### config.mk
export PLATFORM = ihp-sg13g2
export DESIGN_NAME = conv_sequencer
export DESIGN_NICKNAME = d
export VERILOG_FILES = /design/src/rtl/conv_sequencer.sv
export SDC_FILE = /design/constraint.sdc
export NUM_CORES = 1
export LEC_CHECK = 0
export BUFFER_PORTS_ARGS = -buffer_cell sg13g2_buf_4
export CELL_PAD_IN_SITES_DETAIL_PLACEMENT = 0
export CELL_PAD_IN_SITES_GLOBAL_PLACEMENT = 1
export CORE_MARGIN = 24
export CORE_UTILIZATION = 30
export CTS_BUF_LIST = sg13g2_buf_4
export DETAILED_ROUTE_END_ITERATION = 8
export GPL_TIMING_DRIVEN = 0
export PLACE_DENSITY_LB_ADDON = 0.1
export SYNTH_ARGS = -nofsm -noshare
export SYNTH_HDL_FRONTEND = slang
export SYNTH_SLANG_ARGS = --single-unit
### constraint.sdc
create_clock -name clk -period 7.2 [get_ports clk]
set_input_delay 0.72 -clock clk [delete_from_list [all_inputs] [get_ports clk]]
set_output_delay 0.72 -clock clk [all_outputs]
set_load 0.02 [all_outputs]
### src/rtl/conv_sequencer.sv
// rtl/conv_sequencer.sv - 4x4 tile / 3x3 kernel valid-convolution sequencer
// One shared MAC runs 9 taps x 4 output positions and returns four sums on a valid/ready handshake.
module conv_sequencer #(
  parameter int DW    = 8,
  parameter int ACC_W = 32
) (
  input  logic                 clk,
  input  logic                 rst,
  input  logic                 start,
  input  logic [16*DW-1:0]     DATA,
  input  logic [9*DW-1:0]      FILTER,
  output logic [1:0]           state,
  output logic                 busy,
  output logic                 ret_valid,
  input  logic                 ret_ready,
  output logic [4*ACC_W-1:0]   RET
);

  typedef enum logic [1:0] {
    IDLE = 2'b00,
    LOAD = 2'b01,
    MAC  = 2'b10,
    DONE = 2'b11
  } state_t;

  state_t             cur;
  logic [DW-1:0]      d_reg [16];
  logic [DW-1:0]      f_reg [9];
  logic [3:0]         k;
  logic [1:0]         p;
  logic [ACC_W-1:0]   acc;
  logic [4*ACC_W-1:0] ret_reg;

  logic [3:0]         tap_off;
  logic [3:0]         pix_idx;
  logic [2*DW-1:0]    prod;
  logic [ACC_W-1:0]   sum;

  // Tap k maps to tile offset 4*(k/3) + k%3 relative to the window's top-left pixel.
  always_comb begin
    tap_off = 4'd0;
    case (k)
      4'd0: tap_off = 4'd0;
      4'd1: tap_off = 4'd1;
      4'd2: tap_off = 4'd2;
      4'd3: tap_off = 4'd4;
      4'd4: tap_off = 4'd5;
      4'd5: tap_off = 4'd6;
      4'd6: tap_off = 4'd8;
      4'd7: tap_off = 4'd9;
      4'd8: tap_off = 4'd10;
      default: tap_off = 4'd0;
    endcase
    pix_idx = {1'b0, p[1], 2'b00} + {3'b000, p[0]} + tap_off;
    prod    = d_reg[pix_idx] * f_reg[k];
    sum     = acc + {{(ACC_W-2*DW){1'b0}}, prod};
  end

  always_ff @(posedge clk or negedge rst) begin
    if (!rst) begin
      cur       <= IDLE;
      busy      <= 1'b0;
      ret_valid <= 1'b0;
      k         <= 4'd0;
      p         <= 2'd0;
      acc       <= '0;
      ret_reg   <= '0;
      for (int n = 0; n < 16; n++) d_reg[n] <= '0;
      for (int m = 0; m < 9; m++)  f_reg[m] <= '0;
    end else begin
      case (cur)
        IDLE: begin
          if (start) begin
            cur  <= LOAD;
            busy <= 1'b1;
          end
        end
        LOAD: begin
          for (int n = 0; n < 16; n++) d_reg[n] <= DATA[DW*n +: DW];
          for (int m = 0; m < 9; m++)  f_reg[m] <= FILTER[DW*m +: DW];
          acc <= '0;
          k   <= 4'd0;
          p   <= 2'd0;
          cur <= MAC;
        end
        MAC: begin
          if (k == 4'd8) begin
            ret_reg[ACC_W*p +: ACC_W] <= sum;
            acc <= '0;
            k   <= 4'd0;
            p   <= p + 2'd1;
            if (p == 2'd3) begin
              cur       <= DONE;
              busy      <= 1'b0;
              ret_valid <= 1'b1;
            end
          end else begin
            acc <= sum;
            k   <= k + 4'd1;
          end
        end
        DONE: begin
          if (ret_ready) begin
            cur       <= IDLE;
            ret_valid <= 1'b0;
          end
        end
        default: cur <= IDLE;
      endcase
    end
  end

  assign state = cur;
  assign RET   = ret_reg;

endmodule
==> results_dict.tcl <==
set metrics [dict create \
    slew_viol_final 0 \
    syn_inst 2409 \
    violations "fanout limit" \
    syn_to_final_growth_pct 19.77 \
    grt_pass1_vias 20910 \
    clock_latency_ns 0.53 \
    numPortBuffers 335 \
    vias 20030 \
    hpwl_mm 103.4 \
    cts_buffer_depth 3 \
    die_w_um 418.4 \
    ys_types 41 \
    tightest_slew_ns 0.5629 \
    final_cell_mix "464 x buf_4, 372 x buf_1, 370 x dfrbpq_1" \
    clkTransAtPathRegs_ns 0.04 \
    required_ns 7.57 \
    gp_congestion 0.5382 \
    maxCapViolCount 0 \
    antenna_cells 0 \
    post-cts-setup-buffers 0 \
    slowest_delay_ns 0.38 \
    setup_viol 0 \
    taps 0 \
    netlist_area_mm2 0.04115 \
    cp_slowest_cell "mux4_1" \
    critPathKind "register to register" \
    avgSynthCellArea_um2 17.08 \
    drt-pass1-iter-count 5 \
    numClockSinks 370 \
    nets 3262 \
    cts_buffers 89 \
    core_mm2 0.1357 \
    grt_antenna_before_repair 2 \
    row_count 97 \
    postCtsResizedCells 0 \
    root_buffer "buf_4" \
    drc 0 \
    fmax_mhz 159.0 \
    hold_viol_final 0 \
    ys_seq_area_share_pct 44.05 \
    cts_hold_repair.buffers 0 \
    synthTopCellsByArea "dfrbpq_1 44%, mux2_1 11%, nand2_1 4.7%" \
    grt_pass1_wl_mm 177.1 \
    cts_max_level 4 \
    grt_max_degree 17 \
    routed_via_density 6.459 \
    layout-drive-gt1-share_pct 18.86 \
    first_iter_violations 1150 \
    ys_ff_latch 370 \
    yosys_warnings 1 \
    max_slew_margin_pct 77.55 \
    synth.top_cell.area_share_pct 44.05 \
    wire_per_inst_um 40.29 \
    hold_class "register to register" \
    globalRouteTotalUtil_pct 9.083 \
    die_area_mm2 0.1750 \
    synth_area_leader_cell "dfrbpq_1" \
    cp-start-kind "register" \
    setup_tns_ns 0 \
    end_kind "register" \
    worst_clock_skew_ns 0.04019 \
    rsz0062_at_grt "no" \
    ant_nets 0 \
    cts_tree "built" \
    start_util_pct 30.33 \
    min_period_ns 6.291 \
    drv_fanout 1 \
    syn-num-nets 2613 \
    crit_arrival_ns 6.66 \
    crit_top_cell "buf_1" \
    min_period_over_period_pct 87.37 \
    run_status "finished with violations" \
    layout_commonest_cell "buf_4" \
    grt_remaining_overflow 0 \
    die_y_um 418.4 \
    path_max_fanout 8 \
    num_io_pins 336 \
    finalWirelength_mm 124.9 \
]
[synthesized netlist by cell type]
cell type / n
a21o_1: 42
a21o_2: 1
a21oi_1: 77
a21oi_2: 3
a221oi_1: 112
a22oi_1: 67
and2_1: 46
and3_1: 9
and3_2: 1
and4_1: 4
buf_1: 149
buf_16: 7
buf_2: 53
buf_4: 32
buf_8: 24
dfrbpq_1: 370
inv_1: 87
inv_2: 2
mux2_1: 258
mux2_2: 1
mux4_1: 19
nand2_1: 264
nand2_2: 1
nand2b_1: 73
nand3_1: 43
nand3b_1: 13
nand4_1: 18
nor2_1: 105
nor2_2: 2
nor2b_1: 14
nor2b_2: 2
nor3_1: 100
nor3_2: 5
nor4_1: 8
nor4_2: 4
o21ai_1: 196
or2_1: 11
or3_1: 33
or4_1: 1
xnor2_1: 110
xor2_1: 42
[metal layers]
layer	wire, µm	GRT usage (%)	vias up
Metal1	-	-	10100
Metal2	65900	22.28	9499
Metal3	55610	14.57	422
Metal4	3401	0.2250	6
Metal5	31	0	-
[stage by stage]
step	instance area, µm²	setup slack, ns	hold slack (ns)	util (%)	cells
global placement	46020	1.764	0.2752	33.91	2744
global route	49290	0.2096	0.2081	36.32	3101
finish	49290	0.9094	0.2864	36.32	3101
floorplan	41150	3.153	0.2725	-	2409
CTS	49290	0.7043	0.2686	36.32	3101
detailed placement	47640	0.7484	0.2787	35.11	2967
[kinds of logic after synthesis]
group,after synthesis,synth area share (%)
simple gates,757,15.98
compound gates,498,13.17
flops,370,44.05
buf+inv,354,8.258
mux,278,13.18
xor+xnor,152,5.361
[worst max-delay path: cells and delay by family, from the launching register on]
kind	cells	cell delay, ns
AND/OR/NAND/NOR	8	1.13
XOR/XNOR	5	1.19
multiplexers	1	0.38
flip-flops	1	0.19
AO/OA/AOI/OAI	6	0.98
buffers and inverters	14	2.24
[final timing paths]
kind / slack, ns / from / to / cells after the start
max: 0.91 / k[0] / RET[85] / 34
min: 0.29 / RET[50] / RET[50] / 2
max reg2reg: 0.91 / k[0] / RET[85] / 34
min reg2reg: 0.29 / RET[50] / RET[50] / 2
max in group asynchronous: 5.43 / rst / d_reg[106] / 6
min in group asynchronous: 0.75 / rst / d_reg[79] / 2
[layout make-up]
type	instances	area [µm²]
Timing Repair Buffer	558	6481
Sequential cell	370	18130
Fill cell	8750	86400
Clock buffer	97	1408
Multi-Input combinational cell	1685	19630
Buffer	265	2910
Inverter	89	488.1
Clock inverter	37	246.8
Power is left out: the tool's default activity adds up to more than one toggle a clock period on the data nets, which glitch-free logic cannot reach.
